This design was run with modified .lib files in place of the original ASAP7 PDK's. Gate delays, capacitances and power were changed (see the excerpt below), so these are not the results of the original ASAP7. The PDK's .lef, .gds and wire RC files are unchanged.

## config.mk

```make
export PLATFORM = asap7
export DESIGN_NAME = uart_rx_frame
export DESIGN_NICKNAME = d
export VERILOG_FILES = /design/src/rtl/uart_rx_pkg.sv /design/src/rtl/uart_rx_frame_bit_sampler.sv /design/src/rtl/uart_rx_frame.sv
export SDC_FILE = /design/constraint.sdc
export NUM_CORES = 1
export LEC_CHECK = 0
export ABC_AREA = 1
export BUFFER_PORTS_ARGS = -buffer_cell BUFx2_ASAP7_75t_R
export CORE_MARGIN = 2
export CORE_UTILIZATION = 58
export CORNER = TC
export CTS_CLUSTER_DIAMETER = 25
export CTS_CLUSTER_SIZE = 16
export DETAILED_ROUTE_END_ITERATION = 8
export GPL_TIMING_DRIVEN = 0
export PLACE_DENSITY = 0.86
export SLEW_MARGIN = 20
export SYNTH_ARGS = -nofsm -noshare
export SYNTH_HDL_FRONTEND = slang
export SYNTH_SLANG_ARGS = --single-unit
export TC_NLDM_LIB_FILES = /design/modified/asap7sc7p5t_AO_RVT_TT_nldm_211120.lib /design/modified/asap7sc7p5t_INVBUF_RVT_TT_nldm_220122.lib /design/modified/asap7sc7p5t_OA_RVT_TT_nldm_211120.lib /design/modified/asap7sc7p5t_SIMPLE_RVT_TT_nldm_211120.lib /design/modified/asap7sc7p5t_SEQ_RVT_TT_nldm_220123.lib
```

## constraint.sdc

```tcl
# times in ps, capacitances in fF
create_clock -name clk -period 625 [get_ports clk]
set_input_delay 31.25 -clock clk [delete_from_list [all_inputs] [get_ports clk]]
set_output_delay 31.25 -clock clk [all_outputs]
set_load 2 [all_outputs]
```

## src/rtl/uart_rx_pkg.sv

```systemverilog
// Shared types and constants for the UART receive frame engine.
package uart_rx_pkg;

  typedef enum logic [2:0] {
    IDLE,
    START,
    DATA,
    PARITY,
    STOP
  } rx_state_t;

  localparam logic PAR_EVEN = 1'b0;
  localparam logic PAR_ODD  = 1'b1;

  localparam int PRESC_8  = 8;
  localparam int PRESC_16 = 16;
  localparam int PRESC_32 = 32;

endpackage

```

## src/rtl/uart_rx_frame_bit_sampler.sv

```systemverilog
// Per-bit edge counter and 3-sample majority voter centred on the bit middle.
module rx_bit_sampler #(
  parameter int PRESC_W = 6
) (
  input  logic               clk,
  input  logic               rst,
  input  logic               RX_IN,
  input  logic               enable,
  input  logic [PRESC_W-1:0] prescale,
  output logic               sampled_bit,
  output logic               bit_done
);

  localparam logic [PRESC_W-1:0] ONE = PRESC_W'(1);

  logic [PRESC_W-1:0] edge_cnt;
  logic [PRESC_W-1:0] half;
  logic [PRESC_W-1:0] last;
  logic [1:0]         ones;
  logic [1:0]         ones_next;

  assign half      = prescale >> 1;
  assign last      = prescale - ONE;
  assign ones_next = ones + {1'b0, RX_IN};
  assign bit_done  = enable && (edge_cnt == last);

  always_ff @(posedge clk) begin
    if (rst) begin
      edge_cnt    <= '0;
      ones        <= '0;
      sampled_bit <= 1'b0;
    end else if (!enable) begin
      edge_cnt <= '0;
      ones     <= '0;
    end else begin
      edge_cnt <= (edge_cnt == last) ? '0 : edge_cnt + ONE;
      if (edge_cnt == half - ONE) begin
        ones <= {1'b0, RX_IN};
      end else if (edge_cnt == half) begin
        ones <= ones_next;
      end else if (edge_cnt == half + ONE) begin
        // two or more ones out of three samples
        sampled_bit <= ones_next[1];
      end
    end
  end

endmodule

```

## src/rtl/uart_rx_frame.sv

```systemverilog
// UART receive frame engine: start detect, LSB-first deserialise, parity and stop check.
// state  | meaning
// IDLE   | line idle, settings tracked, waiting for RX_IN low
// START  | validating start bit (majority 1 = glitch, back to IDLE)
// DATA   | shifting in DATA_W data bits
// PARITY | checking the parity bit
// STOP   | checking the stop bit and issuing the result pulse
module uart_rx_frame
  import uart_rx_pkg::*;
#(
  parameter int DATA_W  = 8,
  parameter int PRESC_W = 6
) (
  input  logic               clk,
  input  logic               rst,
  input  logic               RX_IN,
  input  logic [PRESC_W-1:0] prescale,
  input  logic               par_en,
  input  logic               par_typ,
  output logic [DATA_W-1:0]  P_DATA,
  output logic               data_valid,
  output logic               par_err,
  output logic               stp_err
);

  rx_state_t          state, next_state;
  logic [PRESC_W-1:0] presc_q;
  logic               par_en_q, par_typ_q;
  logic [DATA_W-1:0]  shift_q, shift_d, pdata_d;
  logic [3:0]         bit_cnt, bit_cnt_d;
  logic               perr, perr_d;
  logic               dv_d, pe_d, se_d;
  logic               sampled_bit, bit_done;
  logic               presc_ok, exp_par;

  rx_bit_sampler #(.PRESC_W(PRESC_W)) u_sampler (
    .clk        (clk),
    .rst        (rst),
    .RX_IN      (RX_IN),
    .enable     (state != IDLE),
    .prescale   (presc_q),
    .sampled_bit(sampled_bit),
    .bit_done   (bit_done)
  );

  // Illegal ratios never leave IDLE, so a bad prescale cannot wedge the FSM.
  assign presc_ok = (prescale == PRESC_W'(PRESC_8))  ||
                    (prescale == PRESC_W'(PRESC_16)) ||
                    (prescale == PRESC_W'(PRESC_32));
  assign exp_par  = (par_typ_q == PAR_EVEN) ? ^shift_q : ~^shift_q;

  always_comb begin
    next_state = state;
    shift_d    = shift_q;
    bit_cnt_d  = bit_cnt;
    perr_d     = perr;
    pdata_d    = P_DATA;
    dv_d       = 1'b0;
    pe_d       = 1'b0;
    se_d       = 1'b0;
    case (state)
      IDLE: begin
        if (!RX_IN && presc_ok) begin
          next_state = START;
          bit_cnt_d  = '0;
          perr_d     = 1'b0;
        end
      end
      START: begin
        if (bit_done) next_state = sampled_bit ? IDLE : DATA;
      end
      DATA: begin
        if (bit_done) begin
          shift_d   = {sampled_bit, shift_q[DATA_W-1:1]};
          bit_cnt_d = bit_cnt + 4'd1;
          if (bit_cnt == 4'(DATA_W - 1)) next_state = par_en_q ? PARITY : STOP;
        end
      end
      PARITY: begin
        if (bit_done) begin
          if (sampled_bit != exp_par) perr_d = 1'b1;
          next_state = STOP;
        end
      end
      STOP: begin
        if (bit_done) begin
          next_state = IDLE;
          if (!sampled_bit) begin
            se_d = 1'b1;
          end else if (perr) begin
            pe_d = 1'b1;
          end else begin
            dv_d    = 1'b1;
            pdata_d = shift_q;
          end
        end
      end
      default: next_state = IDLE;
    endcase
  end

  always_ff @(posedge clk) begin
    if (rst) begin
      state      <= IDLE;
      shift_q    <= '0;
      bit_cnt    <= '0;
      perr       <= 1'b0;
      P_DATA     <= '0;
      data_valid <= 1'b0;
      par_err    <= 1'b0;
      stp_err    <= 1'b0;
      presc_q    <= '0;
      par_en_q   <= 1'b0;
      par_typ_q  <= 1'b0;
    end else begin
      state      <= next_state;
      shift_q    <= shift_d;
      bit_cnt    <= bit_cnt_d;
      perr       <= perr_d;
      P_DATA     <= pdata_d;
      data_valid <= dv_d;
      par_err    <= pe_d;
      stp_err    <= se_d;
      if (state == IDLE) begin
        presc_q   <= prescale;
        par_en_q  <= par_en;
        par_typ_q <= par_typ;
      end
    end
  end

endmodule

```

## asap7_excerpts/config.mk

```make
# Excerpt of asap7/config.mk
# The design's config.mk overrides what is set with ?=.
export DONT_USE_CELLS          = *x1p*_ASAP7* *xp*_ASAP7*
export DONT_USE_CELLS          += SDF* ICG*
export IO_PLACER_H             ?= M4
export IO_PLACER_V             ?= M5
export MIN_ROUTING_LAYER       ?= M2
export MIN_CLK_ROUTING_LAYER   ?= M4
export MAX_ROUTING_LAYER       ?= M7
```

## asap7_excerpts/tech.lef

```lef
# Excerpt of asap7/lef/asap7_tech_1x_201209.lef
LAYER M2
  TYPE ROUTING ;
  DIRECTION HORIZONTAL ;
  WIDTH 0.018 ;
  PITCH 0.045 0.036 ;
END M2
LAYER M3
  TYPE ROUTING ;
  DIRECTION VERTICAL ;
  PITCH 0.036 ;
  WIDTH 0.018 ;
END M3
LAYER M4
  TYPE ROUTING ;
  DIRECTION HORIZONTAL ;
  PITCH 0.048 ;
  WIDTH 0.024 ;
END M4
LAYER M5
  TYPE ROUTING ;
  DIRECTION VERTICAL ;
  PITCH 0.048 ;
  WIDTH 0.024 ;
END M5
LAYER M6
  TYPE ROUTING ;
  DIRECTION HORIZONTAL ;
  PITCH 0.064 ;
  WIDTH 0.032 ;
END M6
LAYER M7
  TYPE ROUTING ;
  DIRECTION VERTICAL ;
  PITCH 0.064 ;
  WIDTH 0.032 ;
  TYPE ROUTING ;
  DIRECTION VERTICAL ;
END M7
# Excerpt of asap7/lef/asap7sc7p5t_28_R_1x_220121a.lef
SITE asap7sc7p5t
  CLASS CORE ;
  SIZE 0.054 BY 0.270 ;
END asap7sc7p5t
```

## asap7_excerpts/setRC.tcl

```tcl
# Excerpt of asap7/setRC.tcl
# Resistance in kohm and capacitance in fF, per um of wire. Final timing uses extracted values instead.
set_layer_rc -layer M2 -resistance 4.62311E-02 -capacitance 1.84542E-01
set_layer_rc -layer M3 -resistance 3.63251E-02 -capacitance 1.53955E-01
set_layer_rc -layer M4 -resistance 2.03083E-02 -capacitance 1.89434E-01
set_layer_rc -layer M5 -resistance 1.93005E-02 -capacitance 1.71593E-01
set_layer_rc -layer M6 -resistance 1.18619E-02 -capacitance 1.76146E-01
set_layer_rc -layer M7 -resistance 1.25311E-02 -capacitance 1.47030E-01
set_wire_rc -signal -resistance 3.23151E-02 -capacitance 1.73323E-01
set_wire_rc -clock -resistance 5.13971E-02 -capacitance 1.44549E-01
```

## asap7_excerpts/modified/cells.lib

```liberty
/* Modified .lib (not the original ASAP7 values) */
/* An excerpt, not the whole library; the values are the modified ones that the flow read. It holds,
   for a selection of cell families, the type with the most instances after synthesis of run 1. Some
   cells of the worst setup path after synthesis of run 1 are included. Delay tables are given for
   some arcs of that path, cut to the rows and columns near its slews and loads. Of an arc's
   conditions, only those that set its delay on the path are kept. Further tables are examples, with
   their first few index points only. Units and nominal conditions, the same in each file, are given
   once. Everything else is left out. */
/* /design/modified/asap7sc7p5t_AO_RVT_TT_nldm_211120.lib (modified) */
library (asap7sc7p5t_AO_RVT_TT_nldm_211120) {
  delay_model : table_lookup;
  capacitive_load_unit (1,ff);
  leakage_power_unit : "1pW";
  time_unit : "1ps";
  voltage_unit : "1V";
  nom_voltage : 0.7;
  lu_table_template (delay_template_7x7_x1) {
    variable_1 : input_net_transition;
    variable_2 : total_output_net_capacitance;
  }
  cell (AOI21x1_ASAP7_75t_R) {
    area : 0.11664;
    leakage_power () {
      value : 78.7146;
    }
    pin (Y) {
      direction : output;
      function : "(!A1 * !B) + (!A2 * !B)";
      timing () {
        related_pin : "A1";
        timing_sense : negative_unate;
        timing_type : combinational;
        cell_rise (delay_template_7x7_x1) {
          index_1 ("5, 10");
          index_2 ("0.36, 0.72");
          values ( \
            "11.6781, 13.862", \
            "13.4606, 15.6238" \
          );
        }
      }
    }
    pin (A1) {
      direction : input;
      capacitance : 0.967892;
      rise_capacitance : 0.955982;
      fall_capacitance : 0.967892;
    }
    pin (A2) {
      direction : input;
      capacitance : 0.838061;
      rise_capacitance : 0.838061;
      fall_capacitance : 0.837345;
    }
    pin (B) {
      direction : input;
      capacitance : 0.986902;
      rise_capacitance : 0.986902;
      fall_capacitance : 0.985188;
    }
  }
}
/* /design/modified/asap7sc7p5t_INVBUF_RVT_TT_nldm_220122.lib (modified) */
library (asap7sc7p5t_INVBUF_RVT_TT_nldm_211120) {
  lu_table_template (delay_template_7x7_x1) {
    variable_1 : input_net_transition;
    variable_2 : total_output_net_capacitance;
  }
  cell (BUFx12f_ASAP7_75t_R) {
    area : 0.26244;
    pin (Y) {
      direction : output;
      function : "A";
      timing () {
        related_pin : "A";
        timing_sense : positive_unate;
        timing_type : combinational;
        cell_rise (delay_template_7x7_x1) {
          index_1 ("5, 10, 20, 40");
          index_2 ("5.76, 11.52");
          values ( \
            "20.6532, 24.1743", \
            "23.067, 26.5839", \
            "27.4638, 30.9639", \
            "34.0843, 37.6753" \
          );
        }
      }
    }
    pin (A) {
      direction : input;
      capacitance : 2.20231;
      rise_capacitance : 2.20231;
      fall_capacitance : 2.20093;
    }
  }
  cell (BUFx2_ASAP7_75t_R) {
    area : 0.0729;
    leakage_power () {
      value : 79.1271;
    }
    pin (Y) {
      direction : output;
      function : "A";
    }
    pin (A) {
      direction : input;
      capacitance : 0.502222;
      rise_capacitance : 0.502222;
      fall_capacitance : 0.502176;
    }
  }
  cell (INVx1_ASAP7_75t_R) {
    area : 0.04374;
    leakage_power () {
      value : 52.182;
    }
    pin (Y) {
      direction : output;
      function : "!A";
    }
    pin (A) {
      direction : input;
      capacitance : 0.533138;
      rise_capacitance : 0.533138;
      fall_capacitance : 0.532896;
    }
  }
  cell (INVx4_ASAP7_75t_R) {
    area : 0.08748;
    pin (Y) {
      direction : output;
      function : "!A";
      timing () {
        related_pin : "A";
        timing_sense : negative_unate;
        timing_type : combinational;
        cell_fall (delay_template_7x7_x1) {
          index_1 ("10, 20");
          index_2 ("2.88, 5.76");
          values ( \
            "7.76339, 10.4236", \
            "10.1718, 13.7142" \
          );
        }
      }
    }
    pin (A) {
      direction : input;
      capacitance : 2.00935;
      rise_capacitance : 2.00905;
      fall_capacitance : 2.00935;
    }
  }
}
/* /design/modified/asap7sc7p5t_OA_RVT_TT_nldm_211120.lib (modified) */
library (asap7sc7p5t_OA_RVT_TT_nldm_211120) {
  lu_table_template (delay_template_7x7_x1) {
    variable_1 : input_net_transition;
    variable_2 : total_output_net_capacitance;
  }
  cell (OAI21x1_ASAP7_75t_R) {
    area : 0.11664;
    leakage_power () {
      value : 128.878;
    }
    pin (Y) {
      direction : output;
      function : "(!A1 * !A2) + (!B)";
      timing () {
        related_pin : "A1";
        timing_sense : negative_unate;
        timing_type : combinational;
        cell_rise (delay_template_7x7_x1) {
          index_1 ("5, 10");
          index_2 ("0.72, 1.44, 2.88");
          values ( \
            "10.3316, 13.1814, 18.8372", \
            "11.8486, 14.727, 20.4185" \
          );
        }
      }
    }
    pin (A1) {
      direction : input;
      capacitance : 0.856548;
      rise_capacitance : 0.856548;
      fall_capacitance : 0.844729;
    }
    pin (A2) {
      direction : input;
      capacitance : 0.733423;
      rise_capacitance : 0.733423;
      fall_capacitance : 0.733365;
    }
    pin (B) {
      direction : input;
      capacitance : 0.963031;
      rise_capacitance : 0.961384;
      fall_capacitance : 0.963031;
    }
  }
}
/* /design/modified/asap7sc7p5t_SIMPLE_RVT_TT_nldm_211120.lib (modified) */
library (asap7sc7p5t_SIMPLE_RVT_TT_nldm_211120) {
  lu_table_template (delay_template_7x7_x1) {
    variable_1 : input_net_transition;
    variable_2 : total_output_net_capacitance;
  }
  power_lut_template (power_template_7x7_x1) {
    variable_1 : input_transition_time;
    variable_2 : total_output_net_capacitance;
  }
  cell (AND3x1_ASAP7_75t_R) {
    area : 0.08748;
    leakage_power () {
      value : 99.7524;
    }
    pin (Y) {
      direction : output;
      function : "(A * B * C)";
    }
    pin (A) {
      direction : input;
      capacitance : 0.477702;
      rise_capacitance : 0.477173;
      fall_capacitance : 0.477702;
    }
    pin (B) {
      direction : input;
      capacitance : 0.447942;
      rise_capacitance : 0.447942;
      fall_capacitance : 0.438292;
    }
    pin (C) {
      direction : input;
      capacitance : 0.447355;
      rise_capacitance : 0.447355;
      fall_capacitance : 0.436814;
    }
  }
  cell (AND3x4_ASAP7_75t_R) {
    area : 0.20412;
    pin (Y) {
      direction : output;
      function : "(A * B * C)";
      timing () {
        related_pin : "A";
        timing_sense : positive_unate;
        timing_type : combinational;
        cell_rise (delay_template_7x7_x1) {
          index_1 ("20, 40, 80");
          index_2 ("2.88, 5.76");
          values ( \
            "28.5006, 32.5366", \
            "33.8003, 37.7882", \
            "40.9549, 45.0708" \
          );
        }
      }
    }
    pin (A) {
      direction : input;
      capacitance : 0.805878;
      rise_capacitance : 0.804731;
      fall_capacitance : 0.805878;
    }
    pin (B) {
      direction : input;
      capacitance : 0.771803;
      rise_capacitance : 0.771803;
      fall_capacitance : 0.742261;
    }
    pin (C) {
      direction : input;
      capacitance : 0.797681;
      rise_capacitance : 0.797681;
      fall_capacitance : 0.767281;
    }
  }
  cell (NAND2x1_ASAP7_75t_R) {
    area : 0.08748;
    leakage_power () {
      value : 104.008;
    }
    pin (Y) {
      direction : output;
      function : "(!A) + (!B)";
    }
    pin (A) {
      direction : input;
      capacitance : 0.910968;
      rise_capacitance : 0.910968;
      fall_capacitance : 0.877653;
    }
    pin (B) {
      direction : input;
      capacitance : 0.911105;
      rise_capacitance : 0.909736;
      fall_capacitance : 0.911105;
    }
  }
  cell (NAND2x2_ASAP7_75t_R) {
    area : 0.1458;
    pin (Y) {
      direction : output;
      function : "(!A) + (!B)";
      timing () {
        related_pin : "A";
        timing_sense : negative_unate;
        timing_type : combinational;
        cell_rise (delay_template_7x7_x1) {
          index_1 ("40, 80");
          index_2 ("2.88, 5.76");
          values ( \
            "32.1099, 40.7493", \
            "44.0453, 55.6848" \
          );
        }
      }
    }
    pin (A) {
      direction : input;
      capacitance : 1.76829;
      rise_capacitance : 1.76829;
      fall_capacitance : 1.69974;
    }
    pin (B) {
      direction : input;
      capacitance : 1.87636;
      rise_capacitance : 1.87509;
      fall_capacitance : 1.87636;
    }
  }
  cell (NOR2x1_ASAP7_75t_R) {
    area : 0.08748;
    leakage_power () {
      value : 79.6009;
    }
    pin (Y) {
      direction : output;
      function : "(!A * !B)";
      internal_power () {
        related_pin : "B";
        rise_power (power_template_7x7_x1) {
          index_1 ("5, 10");
          index_2 ("0.72, 1.44, 2.88");
          values ( \
            "0.246327, 0.251155, 0.254624", \
            "0.238518, 0.245946, 0.248007" \
          );
        }
      }
    }
    pin (A) {
      direction : input;
      capacitance : 1.01137;
      rise_capacitance : 0.97338;
      fall_capacitance : 1.01137;
    }
    pin (B) {
      direction : input;
      capacitance : 1.02735;
      rise_capacitance : 1.02735;
      fall_capacitance : 1.02486;
    }
  }
  cell (NOR3x1_ASAP7_75t_R) {
    area : 0.16038;
    pin (Y) {
      direction : output;
      function : "(!A * !B * !C)";
      timing () {
        related_pin : "A";
        timing_sense : negative_unate;
        timing_type : combinational;
        cell_fall (delay_template_7x7_x1) {
          index_1 ("40, 80");
          index_2 ("0.72, 1.44, 2.88, 5.76");
          values ( \
            "13.4452, 16.6237, 21.735, 29.6738", \
            "17.8403, 22.1118, 28.9354, 39.5787" \
          );
        }
      }
    }
    pin (A) {
      direction : input;
      capacitance : 1.329;
      rise_capacitance : 1.329;
      fall_capacitance : 1.32589;
    }
    pin (B) {
      direction : input;
      capacitance : 1.29099;
      rise_capacitance : 1.23924;
      fall_capacitance : 1.29099;
    }
    pin (C) {
      direction : input;
      capacitance : 1.24755;
      rise_capacitance : 1.19034;
      fall_capacitance : 1.24755;
    }
  }
  cell (OR2x2_ASAP7_75t_R) {
    area : 0.08748;
    leakage_power () {
      value : 106.632;
    }
    pin (Y) {
      direction : output;
      function : "(A) + (B)";
      timing () {
        related_pin : "A";
        timing_sense : positive_unate;
        timing_type : combinational;
        cell_rise (delay_template_7x7_x1) {
          index_1 ("5, 10, 20");
          index_2 ("1.44, 2.88, 5.76");
          values ( \
            "18.877, 22.3191, 28.4765", \
            "20.6769, 24.1353, 30.2956", \
            "24.1125, 27.5262, 33.684" \
          );
        }
      }
    }
    pin (A) {
      direction : input;
      capacitance : 0.415508;
      rise_capacitance : 0.406276;
      fall_capacitance : 0.415508;
    }
    pin (B) {
      direction : input;
      capacitance : 0.427026;
      rise_capacitance : 0.427026;
      fall_capacitance : 0.426038;
    }
  }
  cell (XOR2x2_ASAP7_75t_R) {
    area : 0.16038;
    leakage_power () {
      value : 193.829;
    }
    pin (Y) {
      direction : output;
      function : "(A * !B) + (!A * B)";
      timing () {
        related_pin : "A";
        timing_sense : positive_unate;
        timing_type : combinational;
        when : "!B";
        cell_fall (delay_template_7x7_x1) {
          index_1 ("20, 40");
          index_2 ("1.44, 2.88");
          values ( \
            "24.3027, 27.1567", \
            "29.4585, 32.3142" \
          );
        }
      }
      internal_power () {
        related_pin : "B";
        when : "!A";
        rise_power (power_template_7x7_x1) {
          index_1 ("5, 10, 20");
          index_2 ("1.44, 2.88");
          values ( \
            "0.184195, 0.189955", \
            "0.181588, 0.187667", \
            "0.178995, 0.184408" \
          );
        }
      }
    }
    pin (A) {
      direction : input;
      capacitance : 0.819545;
      rise_capacitance : 0.746841;
      fall_capacitance : 0.819545;
    }
    pin (B) {
      direction : input;
      capacitance : 0.865108;
      rise_capacitance : 0.865108;
      fall_capacitance : 0.85826;
    }
  }
}
/* /design/modified/asap7sc7p5t_SEQ_RVT_TT_nldm_220123.lib (modified) */
library (asap7sc7p5t_SEQ_RVT_TT_nldm_220123) {
  lu_table_template (delay_template_7x7) {
    variable_1 : input_net_transition;
    variable_2 : total_output_net_capacitance;
  }
  power_lut_template (passive_power_template_7x1) {
    variable_1 : input_transition_time;
  }
  cell (DFFHQNx1_ASAP7_75t_R) {
    area : 0.2916;
    leakage_power () {
      value : 186.087;
    }
    pin (QN) {
      direction : output;
      function : "IQN";
      timing () {
        related_pin : "CLK";
        timing_sense : non_unate;
        timing_type : rising_edge;
        cell_fall (delay_template_7x7) {
          index_1 ("5, 10");
          index_2 ("2.88, 5.76");
          values ( \
            "74.86, 90.6414", \
            "77.0675, 92.8494" \
          );
        }
      }
    }
    pin (CLK) {
      direction : input;
      capacitance : 0.398778;
      rise_capacitance : 0.398552;
      fall_capacitance : 0.398778;
      internal_power () {
        when : "(!D * !QN)";
        fall_power (passive_power_template_7x1) {
          index_1 ("5, 10, 20");
          values ( \
            "0.550884, 0.547589, 0.541926" \
          );
        }
      }
    }
    pin (D) {
      direction : input;
      capacitance : 0.46941;
      rise_capacitance : 0.46941;
      fall_capacitance : 0.466793;
    }
    ff (IQN,IQNN) {
      clocked_on : "CLK";
      next_state : "!D";
    }
  }
}
```

Results with the modified .lib:
==> Cells and area after synthesis of run 1, for the excerpt's cell types <==
{ "synth_cells_by_type": {"columns": ["cell", "n", "area_um2"], "rows": [
  ["NOR2x1", 59, 5.161],
  ["DFFHQNx1", 44, 12.830],
  ["INVx1", 38, 1.662],
  ["AND3x1", 32, 2.799],
  ["XOR2x2", 25, 4.010],
  ["OAI21x1", 20, 2.333],
  ["NAND2x1", 14, 1.225],
  ["NOR3x1", 12, 1.925],
  ["AOI21x1", 12, 1.400],
  ["BUFx2", 7, 0.510],
  ["BUFx12f", 2, 0.525],
  ["AND3x4", 2, 0.408],
  ["NAND2x2", 2, 0.292],
  ["INVx4", 1, 0.087],
  ["OR2x2", 1, 0.087],
  ["other types (18)", 63, 6.721],
  ["total", 334, 41.976]
]} }

==> Slew, load and delay along the worst setup path after synthesis of run 1 <==
No wires, ideal clock.
{ "synth_path_start": {"kind": "register to register", "launch_clock_arrival_ps": 0.0} }
{ "synth_path_arcs": {"columns": ["cell", "arc", "edge_in_out", "in_slew_ps", "output_load_fF", "cell_delay_ps"], "rows": [
  ["DFFHQNx1", "CLK to QN", "rise to fall", 0.0, 5.37, 86.3],
  ["NAND2x2", "A to Y", "fall to rise", 64.3, 5.57, 49.2],
  ["NOR3x1", "A to Y", "rise to fall", 55.0, 2.07, 21.2],
  ["XOR2x2", "A to Y", "fall to fall", 21.9, 2.63, 27.2],
  ["NOR3x2", "B to Y", "fall to rise", 12.6, 3.68, 14.4],
  ["INVx4", "A to Y", "rise to fall", 19.4, 3.39, 10.6],
  ["NOR2x2", "B to Y", "fall to rise", 11.1, 5.21, 14.1],
  ["AND3x4", "A to Y", "rise to rise", 22.7, 2.20, 28.3],
  ["BUFx12f", "A to Y", "rise to rise", 12.8, 9.26, 26.4],
  ["NOR2x1", "B to Y", "rise to fall", 16.6, 1.29, 10.4],
  ["NOR3x1", "B to Y", "fall to rise", 13.1, 0.47, 9.9]
]} }
{ "synth_capture": {"arrival_ps": 297.9, "required_ps": 599.1, "setup_slack_ps": 301.2} }

Results with the modified .lib:
==> impl_results.html, run 1 <==
<table>
<tr><th>Metric</th><th>Value</th></tr>
<tr><th colspan="2">Timing</th></tr>
<tr><td>Accumulated negative setup slack</td><td>0 ps</td></tr>
<tr><td>Maximum clock skew at final layout</td><td>6.384 ps</td></tr>
<tr><td>Max-slew violations</td><td>0</td></tr>
<tr><td>Max Freq</td><td>2.884 GHz</td></tr>
<tr><td>Final period util</td><td>55.48%</td></tr>
<tr><td>Worst relative slew slack</td><td>75.18%</td></tr>
<tr><td>Unrepaired setup endpoints after global routing</td><td>no</td></tr>
<tr><td>Final worst path period need</td><td>346.7 ps</td></tr>
<tr><td>Slew at the pin with the worst max-slew slack</td><td>79.42 ps</td></tr>
<tr><td>Final setup violation count</td><td>0</td></tr>
<tr><td>Number of failing hold endpoints at the final stage</td><td>0</td></tr>
<tr><th colspan="2">Logic synthesis</th></tr>
<tr><td>Mapped Avg Cell Area</td><td>0.1257 um^2</td></tr>
<tr><td>Net Count, Synth</td><td>345</td></tr>
<tr><td>Gate count of the mapped netlist</td><td>334</td></tr>
<tr><td>Synthesized flop and latch total</td><td>44</td></tr>
<tr><td>Post-synthesis cell type count</td><td>33</td></tr>
<tr><td>Fraction of the yosys area taken by sequential cells</td><td>30.57%</td></tr>
<tr><td>Post-Synthesis Cell Area</td><td>41.98 um^2</td></tr>
<tr><td>Warnings from Yosys</td><td>1</td></tr>
<tr><th colspan="2">Layout</th></tr>
<tr><td>Most common cell after layout, fill and taps aside</td><td>NOR2x1</td></tr>
<tr><td>Final core area utilization</td><td>68.63%</td></tr>
<tr><td>Fin cells</td><td>435</td></tr>
<tr><td>Total of fill cells in the finished design</td><td>353</td></tr>
<tr><td>Commonest cells after routing, fill and taps aside</td><td>NOR2x1, BUFx2, DFFHQNx1, INVx1, AND3x1</td></tr>
<tr><td>Diodes inserted</td><td>0</td></tr>
<tr><td>Syn-to-layout area delta</td><td>11.57%</td></tr>
<tr><td>Layout cell share with drive strength beyond 1</td><td>36.00%</td></tr>
<tr><td>Nets</td><td>385</td></tr>
<tr><th colspan="2">Die</th></tr>
<tr><td>Die area</td><td>156.4 um^2</td></tr>
<tr><td>Starting Density</td><td>61.52%</td></tr>
<tr><td>Die H</td><td>12.51 um</td></tr>
<tr><td>Standard-cell row count</td><td>30</td></tr>
<tr><td>Floorplan die width</td><td>12.51 um</td></tr>
<tr><td>Std-Cell Core Area</td><td>68.23 um^2</td></tr>
<tr><td>Total I/O pin count</td><td>22</td></tr>
<tr><th colspan="2">Clock tree</th></tr>
<tr><td>Number of buffers created by CTS</td><td>5</td></tr>
<tr><td># clock sinks</td><td>44</td></tr>
<tr><td>Later-pin clock latency in the skew report</td><td>75 ps</td></tr>
<tr><td>H-tree depth reported by CTS</td><td>2</td></tr>
<tr><td>Buffer depth of the longest clock path</td><td>2</td></tr>
<tr><td>TritonCTS clock tree</td><td>built</td></tr>
<tr><td>CTS clk-pin slew, worst paths</td><td>49 ps</td></tr>
<tr><td>Buffer type at the clock tree root</td><td>BUFx2</td></tr>
<tr><td>Post-CTS Setup Inserts</td><td>0</td></tr>
<tr><th colspan="2">Placement</th></tr>
<tr><td>DP Cell Count</td><td>415</td></tr>
<tr><td>Final weighted congestion in routability-driven placement</td><td>0.5582</td></tr>
<tr><td>Post-detail-place hpwl</td><td>489.1 um</td></tr>
<tr><td>Port Buffer Count</td><td>21</td></tr>
<tr><th colspan="2">Route</th></tr>
<tr><td>Vias per std cell</td><td>5.945</td></tr>
<tr><td>Number of violations reported at the end of detailed-routing iteration 0</td><td>54</td></tr>
<tr><td>Routed wirelength normalized by instance count</td><td>1.418 um</td></tr>
<tr><td>Drt first pass iters</td><td>4</td></tr>
<tr><td>ANT nets after route</td><td>0</td></tr>
<tr><td>Number of remaining DRC errors</td><td>0</td></tr>
<tr><td>Total number of vias</td><td>2586</td></tr>
<tr><td>Overall routed net length</td><td>617 um</td></tr>
<tr><th colspan="2">Critical path</th></tr>
<tr><td>Dominant cell type by count on the critical path</td><td>NOR3x1</td></tr>
<tr><td>Path type of the worst setup path</td><td>flip-flop to flip-flop</td></tr>
<tr><td>Worst endpoint data arrival time</td><td>406 ps</td></tr>
<tr><td>Peak per-stage delay on the critical path</td><td>106 ps</td></tr>
<tr><td>Type of origin of the critical path</td><td>flip-flop</td></tr>
<tr><td>Max stage delay cell, worst path</td><td>DFFHQNx1</td></tr>
<tr><td>Worst path depth</td><td>10</td></tr>
<tr><td>Ordered cell list for the critical path</td><td>NAND2x2 &gt; NOR3x1 &gt; XOR2x2 &gt; NOR3x2 &gt; INVx4 &gt; NOR2x2 &gt; AND3x4 &gt; BUFx12f &gt; NOR2x1 &gt; NOR3x1</td></tr>
<tr><td>Endpoint class of the critical path</td><td>flip-flop</td></tr>
<tr><td>Max FO, Critical Path</td><td>8</td></tr>
<tr><td>Reg2Reg Depth</td><td>10</td></tr>
<tr><td>Cell class contributing the biggest share of worst-path delay</td><td>simple AND/OR/NAND/NOR gates</td></tr>
<tr><td>Worst EP required</td><td>685 ps</td></tr>
<tr><td>Number of buffer and inverter stages on the critical path</td><td>2</td></tr>
<tr><th colspan="2">Power</th></tr>
<tr><td>Sequential group share of total power</td><td>30.0%</td></tr>
<tr><td>Internal power contribution</td><td>0.0002397 W</td></tr>
<tr><td>Switching power</td><td>0.0001650 W</td></tr>
<tr><td>Switching part of the total</td><td>40.77%</td></tr>
<tr><td>Power Total</td><td>0.0004048 W</td></tr>
<tr><td>Leakage</td><td>34.34 nW</td></tr>
<tr><td>Clk network pwr share</td><td>10.1%</td></tr>
<tr><td>Worst IR Drop VDD</td><td>2104 uV</td></tr>
<tr><td>Pwr Density</td><td>8643 nW/um^2</td></tr>
<tr><td>Combinational fraction of design power</td><td>59.8%</td></tr>
<tr><th colspan="2">GRT</th></tr>
<tr><td>Vias in the first global route</td><td>2451</td></tr>
<tr><td>Total congestion overflow</td><td>0</td></tr>
<tr><td>Global-route wire length before repair</td><td>1060 um</td></tr>
<tr><td>Largest net degree at the start of global routing</td><td>14</td></tr>
<tr><td>Total global-route track usage</td><td>5.108%</td></tr>
<tr><th colspan="2">Min path</th></tr>
<tr><td>Instance count along the most critical hold path</td><td>5</td></tr>
<tr><td>Path class of the lowest-slack min-delay path</td><td>input port to flip-flop</td></tr>
<tr><th colspan="2">Run</th></tr>
<tr><td>Max-cap violations</td><td>0</td></tr>
<tr><th colspan="2">Outcome</th></tr>
<tr><td>Outcome</td><td>finished, final reports clean</td></tr>
</table>
-- worst paths after layout --
check / start / to / slack (ps)
min reg2reg: perr$_SDFFE_PP0P_ / par_err$_SDFF_PP0_ / 73
min: RX_IN / u_sampler.ones[0]$_SDFFE_PP0P_ / 5
max reg2reg: presc_q[1]$_SDFFE_PP0P_ / P_DATA[0]$_SDFFE_PP0P_ / 278
max: presc_q[1]$_SDFFE_PP0P_ / P_DATA[0]$_SDFFE_PP0P_ / 278
-- cells in the mapped netlist (all sizes together) --
master | n | area share, %
AND2 | 8 | 1.7
AND3 | 34 | 7.6
AND4 | 2 | 0.49
AND5 | 1 | 0.28
AO21 | 2 | 0.42
AO22 | 1 | 0.31
AOI21 | 12 | 3.3
AOI22 | 1 | 0.35
BUF | 15 | 3.9
DFFHQN | 44 | 31
INV | 51 | 5.9
NAND2 | 16 | 3.6
NOR2 | 61 | 13
NOR3 | 14 | 6.0
OA21 | 16 | 3.9
OA211 | 3 | 0.83
OAI21 | 20 | 5.6
OR2 | 1 | 0.21
OR3 | 1 | 0.21
XNOR2 | 6 | 2.3
XOR2 | 25 | 9.6
-- power by group through the flow --
| stage | logic, W | clock network (W) | registers [W] |
|---|---|---|---|
| 5_1_grt | 0.000254 | 0.0000444 | 0.000123 |
| 4_1_cts | 0.000243 | 0.0000415 | 0.000122 |
| 3_3_place_gp | 0.000239 | 0 | 0.000125 |
| 3_5_place_dp | 0.000241 | 0 | 0.000126 |
| 6_report | 0.000242 | 0.0000411 | 0.000121 |
| 2_1_floorplan | 0.000223 | 0 | 0.000124 |
-- worst min-delay path, cell delays in order --
cell     delay (ps)
BUFx2            20
BUFx2            27
OAI21x1           8
XOR2x2           17
NOR2x1            6
-- layer usage --
metal	wire [um]	up-vias	track usage (%)
M5	6	0	0.9552
M4	52	7	2.201
M3	290	74	9.804
M6	0	0	0
M2	268	1377	11.85
M7	0	-	0
M1	-	1128	-
-- state kept, by name, indices dropped and copies added, names as in the netlist, 2 cells and up --
signal,flops
u_sampler.edge_cnt,6
presc_q,6
u_sampler.ones,2
bit_cnt,4
state,3
shift_q,8
P_DATA,8
-- cell type report --
cell class	instances	area (um^2)	area share, %
buffer	15	1.648	3.518
clock buffer	7	0.6124	1.308
clock inverter	1	0.08748	0.1868
inverter	51	2.464	5.262
multi-input combinational	224	25.03	53.46
sequential	44	12.83	27.40
tap	60	1.750	3.736
timing repair buffer	33	2.406	5.137
-- cells by family (layout without fill, tap and decap cells) --
family          count (synthesis)  count (layout)  share of synthesized area [%]
simple gates                  138             138                          33.07
xor+xnor                       31              31                          11.88
buf+inv                        66             107                          9.795
flops                          44              44                          30.57
compound gates                 55              55                          14.69
-- repair_timing --
| item | 4_1_cts | 5_1_grt |
|---|---|---|
| gates resized for setup | 0 | 0 |
| endpoints found under the hold margin | 6 | 1 |
| hold buffers | 11 | 1 |
-- metrics by stage --
| stage | setup WS (ps) | hold slack [ps] | instance area, um^2 |
|---|---|---|---|
| finish | 278.3 | 5.086 | 46.83 |
| global route | 263.5 | 0.7174 | 46.83 |
| CTS | 275.5 | 2.286 | 46.76 |
| detailed placement | 282.0 | 62.05 | 45.26 |
| global placement | 284.7 | 61.17 | 45.26 |
| floorplan | 301.2 | 39.11 | 41.98 |
Note: power is estimated with default switching activity, not from simulation.
==> run 2: changes to the inputs <==
Settings changed: ABC_AREA 1 to 0.
Clock period 625 ps to 343 ps, I/O delays scaled along.
Results with the modified .lib:
==> run 2 against run 1 <==
The run now ends with setup timing unresolved. Flip-flop and latch count unchanged. Routed wire length up 17%. Core utilization up 0.63 points. Final cell count down 3.7%.
==> impl_results.html, run 2 <==
<table>
<tr><th>Metric</th><th>Value</th></tr>
<tr><th colspan="2">Timing</th></tr>
<tr><td>Accumulated negative setup slack</td><td>-53.43 ps</td></tr>
<tr><td>Final WS setup</td><td>-9.670 ps</td></tr>
<tr><td>Worst relative slew slack</td><td>73.61%</td></tr>
<tr><td>Final worst path period need</td><td>352.7 ps</td></tr>
<tr><td>Number of failing hold endpoints at the final stage</td><td>0</td></tr>
<tr><td>Max-slew violations</td><td>0</td></tr>
<tr><td>Slew at the pin with the worst max-slew slack</td><td>84.46 ps</td></tr>
<tr><td>Unrepaired setup endpoints after global routing</td><td>yes</td></tr>
<tr><td>Final setup violation count</td><td>13</td></tr>
<tr><td>Maximum clock skew at final layout</td><td>6.362 ps</td></tr>
<tr><td>Max Freq</td><td>2.836 GHz</td></tr>
<tr><td>Final period util</td><td>102.8%</td></tr>
<tr><th colspan="2">Critical path</th></tr>
<tr><td>Endpoint class of the critical path</td><td>flip-flop</td></tr>
<tr><td>Type of origin of the critical path</td><td>flip-flop</td></tr>
<tr><td>Worst endpoint data arrival time</td><td>407 ps</td></tr>
<tr><td>Path type of the worst setup path</td><td>flip-flop to flip-flop</td></tr>
<tr><td>Peak per-stage delay on the critical path</td><td>84 ps</td></tr>
<tr><td>Worst EP required</td><td>397 ps</td></tr>
<tr><td>Max stage delay cell, worst path</td><td>DFFHQNx1</td></tr>
<tr><td>Ordered cell list for the critical path</td><td>BUFx6f &gt; BUFx12f &gt; OR4x2 &gt; AND3x1 &gt; OR3x1 &gt; AND5x1 &gt; OA211x2 &gt; AOI211x1</td></tr>
<tr><td>Max FO, Critical Path</td><td>5</td></tr>
<tr><td>Cell class contributing the biggest share of worst-path delay</td><td>simple AND/OR/NAND/NOR gates</td></tr>
<tr><td>Number of buffer and inverter stages on the critical path</td><td>2</td></tr>
<tr><th colspan="2">GRT</th></tr>
<tr><td>Largest net degree at the start of global routing</td><td>14</td></tr>
<tr><td>Global-route wire length before repair</td><td>1154 um</td></tr>
<tr><td>Vias in the first global route</td><td>2617</td></tr>
<tr><td>Total congestion overflow</td><td>0</td></tr>
<tr><td>Total global-route track usage</td><td>5.664%</td></tr>
<tr><th colspan="2">Power</th></tr>
<tr><td>Switching power</td><td>0.0002417 W</td></tr>
<tr><td>Worst IR Drop VDD</td><td>5006 uV</td></tr>
<tr><td>Sequential group share of total power</td><td>28.0%</td></tr>
<tr><td>Pwr Density</td><td>15270 nW/um^2</td></tr>
<tr><td>Internal power contribution</td><td>0.0004708 W</td></tr>
<tr><td>Leakage</td><td>36.32 nW</td></tr>
<tr><td>Combinational fraction of design power</td><td>58.5%</td></tr>
<tr><td>Clk network pwr share</td><td>13.5%</td></tr>
<tr><td>Switching part of the total</td><td>33.92%</td></tr>
<tr><th colspan="2">Logic synthesis</th></tr>
<tr><td>Largest cells by area after synthesis</td><td>DFFHQNx1, OA211x2, XNOR2x2, NAND2x1, BUFx2</td></tr>
<tr><td>Synthesized flop and latch total</td><td>44</td></tr>
<tr><td>Post-Synthesis Cell Area</td><td>40.66 um^2</td></tr>
<tr><td>Mapped Avg Cell Area</td><td>0.1275 um^2</td></tr>
<tr><td>Proportion of synthesized flip-flops having asynchronous set or reset</td><td>0%</td></tr>
<tr><td>Yosys top cell area share</td><td>31.55%</td></tr>
<tr><td>Fraction of the yosys area taken by sequential cells</td><td>31.55%</td></tr>
<tr><td>Net Count, Synth</td><td>330</td></tr>
<tr><td>Predominant post-synthesis flop cell</td><td>DFFHQNx1</td></tr>
<tr><td>Gate count of the mapped netlist</td><td>319</td></tr>
<tr><td>Most frequently used cell type in the post-synthesis netlist</td><td>DFFHQNx1</td></tr>
<tr><td>Post-synthesis cell type count</td><td>34</td></tr>
<tr><td>Commonest cells in the netlist</td><td>DFFHQNx1, INVx1, OA211x2, NAND2x1, BUFx2</td></tr>
<tr><td>Leading area contributor after synthesis</td><td>DFFHQNx1</td></tr>
<tr><td>Warnings from Yosys</td><td>1</td></tr>
<tr><th colspan="2">Die</th></tr>
<tr><td>Starting Density</td><td>60.37%</td></tr>
<tr><td>Die area</td><td>153.1 um^2</td></tr>
<tr><td>Standard-cell row count</td><td>30</td></tr>
<tr><td>Total I/O pin count</td><td>22</td></tr>
<tr><td>Floorplan die width</td><td>12.37 um</td></tr>
<tr><td>Std-Cell Core Area</td><td>67.36 um^2</td></tr>
<tr><td>Die H</td><td>12.37 um</td></tr>
<tr><th colspan="2">Placement</th></tr>
<tr><td>Post-detail-place hpwl</td><td>526.9 um</td></tr>
<tr><td>Placement Cell Area</td><td>44.15 um^2</td></tr>
<tr><td>Final weighted congestion in routability-driven placement</td><td>0.5699</td></tr>
<tr><td>Port Buffer Count</td><td>20</td></tr>
<tr><td>Worst slack, placed</td><td>-47.22 ps</td></tr>
<tr><td>DP Cell Count</td><td>399</td></tr>
<tr><th colspan="2">Layout</th></tr>
<tr><td>Commonest cells after routing, fill and taps aside</td><td>BUFx2, DFFHQNx1, INVx1, OA211x2, NAND2x1</td></tr>
<tr><td>Most common cell after layout, fill and taps aside</td><td>BUFx2</td></tr>
<tr><td>Final core area utilization</td><td>69.26%</td></tr>
<tr><td>Nets</td><td>369</td></tr>
<tr><td>Layout cell share with drive strength beyond 1</td><td>49.03%</td></tr>
<tr><td>Cell area after layout</td><td>46.66 um^2</td></tr>
<tr><td>Fin cells</td><td>419</td></tr>
<tr><td>Registers with the highest flip-flop counts</td><td>P_DATA x8, shift_q x8</td></tr>
<tr><td>Syn-to-layout area delta</td><td>14.74%</td></tr>
<tr><td>Diodes inserted</td><td>0</td></tr>
<tr><th colspan="2">Outcome</th></tr>
<tr><td>Violations in the final reports</td><td>setup timing</td></tr>
<tr><td>Outcome</td><td>complete, but fails checks</td></tr>
<tr><th colspan="2">Clock tree</th></tr>
<tr><td>Later-pin clock latency in the skew report</td><td>74 ps</td></tr>
<tr><td># clock sinks</td><td>44</td></tr>
<tr><td>TritonCTS clock tree</td><td>built</td></tr>
<tr><td>H-tree depth reported by CTS</td><td>2</td></tr>
<tr><td>Number of buffers created by CTS</td><td>5</td></tr>
<tr><td>Buffer type at the clock tree root</td><td>BUFx2</td></tr>
<tr><td>Buffer depth of the longest clock path</td><td>2</td></tr>
<tr><td>CTS clk-pin slew, worst paths</td><td>49 ps</td></tr>
<tr><th colspan="2">Route</th></tr>
<tr><td>Total number of vias</td><td>2803</td></tr>
<tr><td>ANT nets after route</td><td>0</td></tr>
<tr><td>Vias per std cell</td><td>6.690</td></tr>
<tr><td>Routed wirelength normalized by instance count</td><td>1.721 um</td></tr>
<tr><td>Drt first pass iters</td><td>4</td></tr>
<tr><td>Number of violations reported at the end of detailed-routing iteration 0</td><td>81</td></tr>
<tr><td>Overall routed net length</td><td>721 um</td></tr>
<tr><td>Number of remaining DRC errors</td><td>0</td></tr>
<tr><th colspan="2">Min path</th></tr>
<tr><td>Path class of the lowest-slack min-delay path</td><td>input port to flip-flop</td></tr>
<tr><th colspan="2">Run</th></tr>
<tr><td>Max-cap violations</td><td>0</td></tr>
</table>
run 2: changes by cell type after synthesis, moves of 11 or more:
| cell | change |
|---|---|
| INVx2 | -11 |
| AND3x1 | -13 |
| OAI21x1 | -17 |
| OA21x2 | -11 |
| BUFx2 | +24 |
| NOR3x1 | -11 |
| NAND2x1 | +19 |
| XOR2x2 | -20 |
| OA211x2 | +31 |
| XNOR2x2 | +17 |
| NOR2x1 | -53 |
run 2: cells by family after synthesis:
group | Yosys count | share of synthesized area, %
AND/OR/NAND/NOR | 99 | 23.88
buffers and inverters | 80 | 13.73
AO/OA/AOI/OAI | 66 | 18.90
flip-flops | 44 | 31.55
XOR/XNOR | 30 | 11.94
run 2: per-stage QoR:
stage,hold slack (ps),power [W]
final,7.609,0.0007125
after global routing,3.665,0.0007356
after CTS,5.470,0.0006947
after detailed placement,65.19,0.0005803
after global placement,62.56,0.0005767
after floorplan,56.17,0.0005433
run 2: what timing repair did:
action | CTS | global route
hold endpoints to repair | 20 | 0
pin swaps | 15 | 13
cloned | 2 | 0
hold buffers | 12 | 0
resized for setup | 14 | 4
setup endpoints to repair | 24 | 19
setup buffers | 14 | 6
run 2: final cells by class:
type / count / area (um^2)
Clock buffer: 8 / 0.9477
Tap cell: 60 / 1.750
Multi-Input combinational cell: 195 / 22.57
Sequential cell: 44 / 12.83
Inverter: 38 / 1.677
Fill cell: 331 / 20.70
Timing Repair Buffer: 53 / 4.782
Buffer: 21 / 2.100
run 2: power by group through the flow:
stage | logic (W) | clock network (W) | registers [W]
after detailed placement | 0.000371 | 0 | 0.000209
after global routing | 0.000433 | 0.000101 | 0.000201
after global placement | 0.000368 | 0 | 0.000209
after CTS | 0.000399 | 0.0000965 | 0.000199
final | 0.000417 | 0.0000961 | 0.000200
after floorplan | 0.000337 | 0 | 0.000206
run 2: tightest hold or removal path, stage by stage:
cell,delay [ps]
BUFx2,20
BUFx2,32
AO32x1,37
run 2: final timing paths:
kind / slack [ps] / startpoint / cells after the start / end
min: 8 / RX_IN / 3 / u_sampler.ones[0]$_SDFFE_PP0P_
min reg2reg: 76 / perr$_SDFFE_PP0P_ / 1 / data_valid$_SDFF_PP0_
max reg2reg: -10 / presc_q[2]$_SDFFE_PP0P_ / 8 / u_sampler.sampled_bit$_SDFFE_PP0P_
max: -10 / presc_q[2]$_SDFFE_PP0P_ / 8 / u_sampler.sampled_bit$_SDFFE_PP0P_
run 2: routing by layer:
layer / vias up / GRT usage, % / wire [um]
M7: - / 0 / 0
M6: 0 / 0 / 0
M5: 0 / 1.287 / 16
M4: 19 / 1.910 / 71
M3: 153 / 12.64 / 377
M2: 1500 / 11.37 / 255
M1: 1131 / - / -
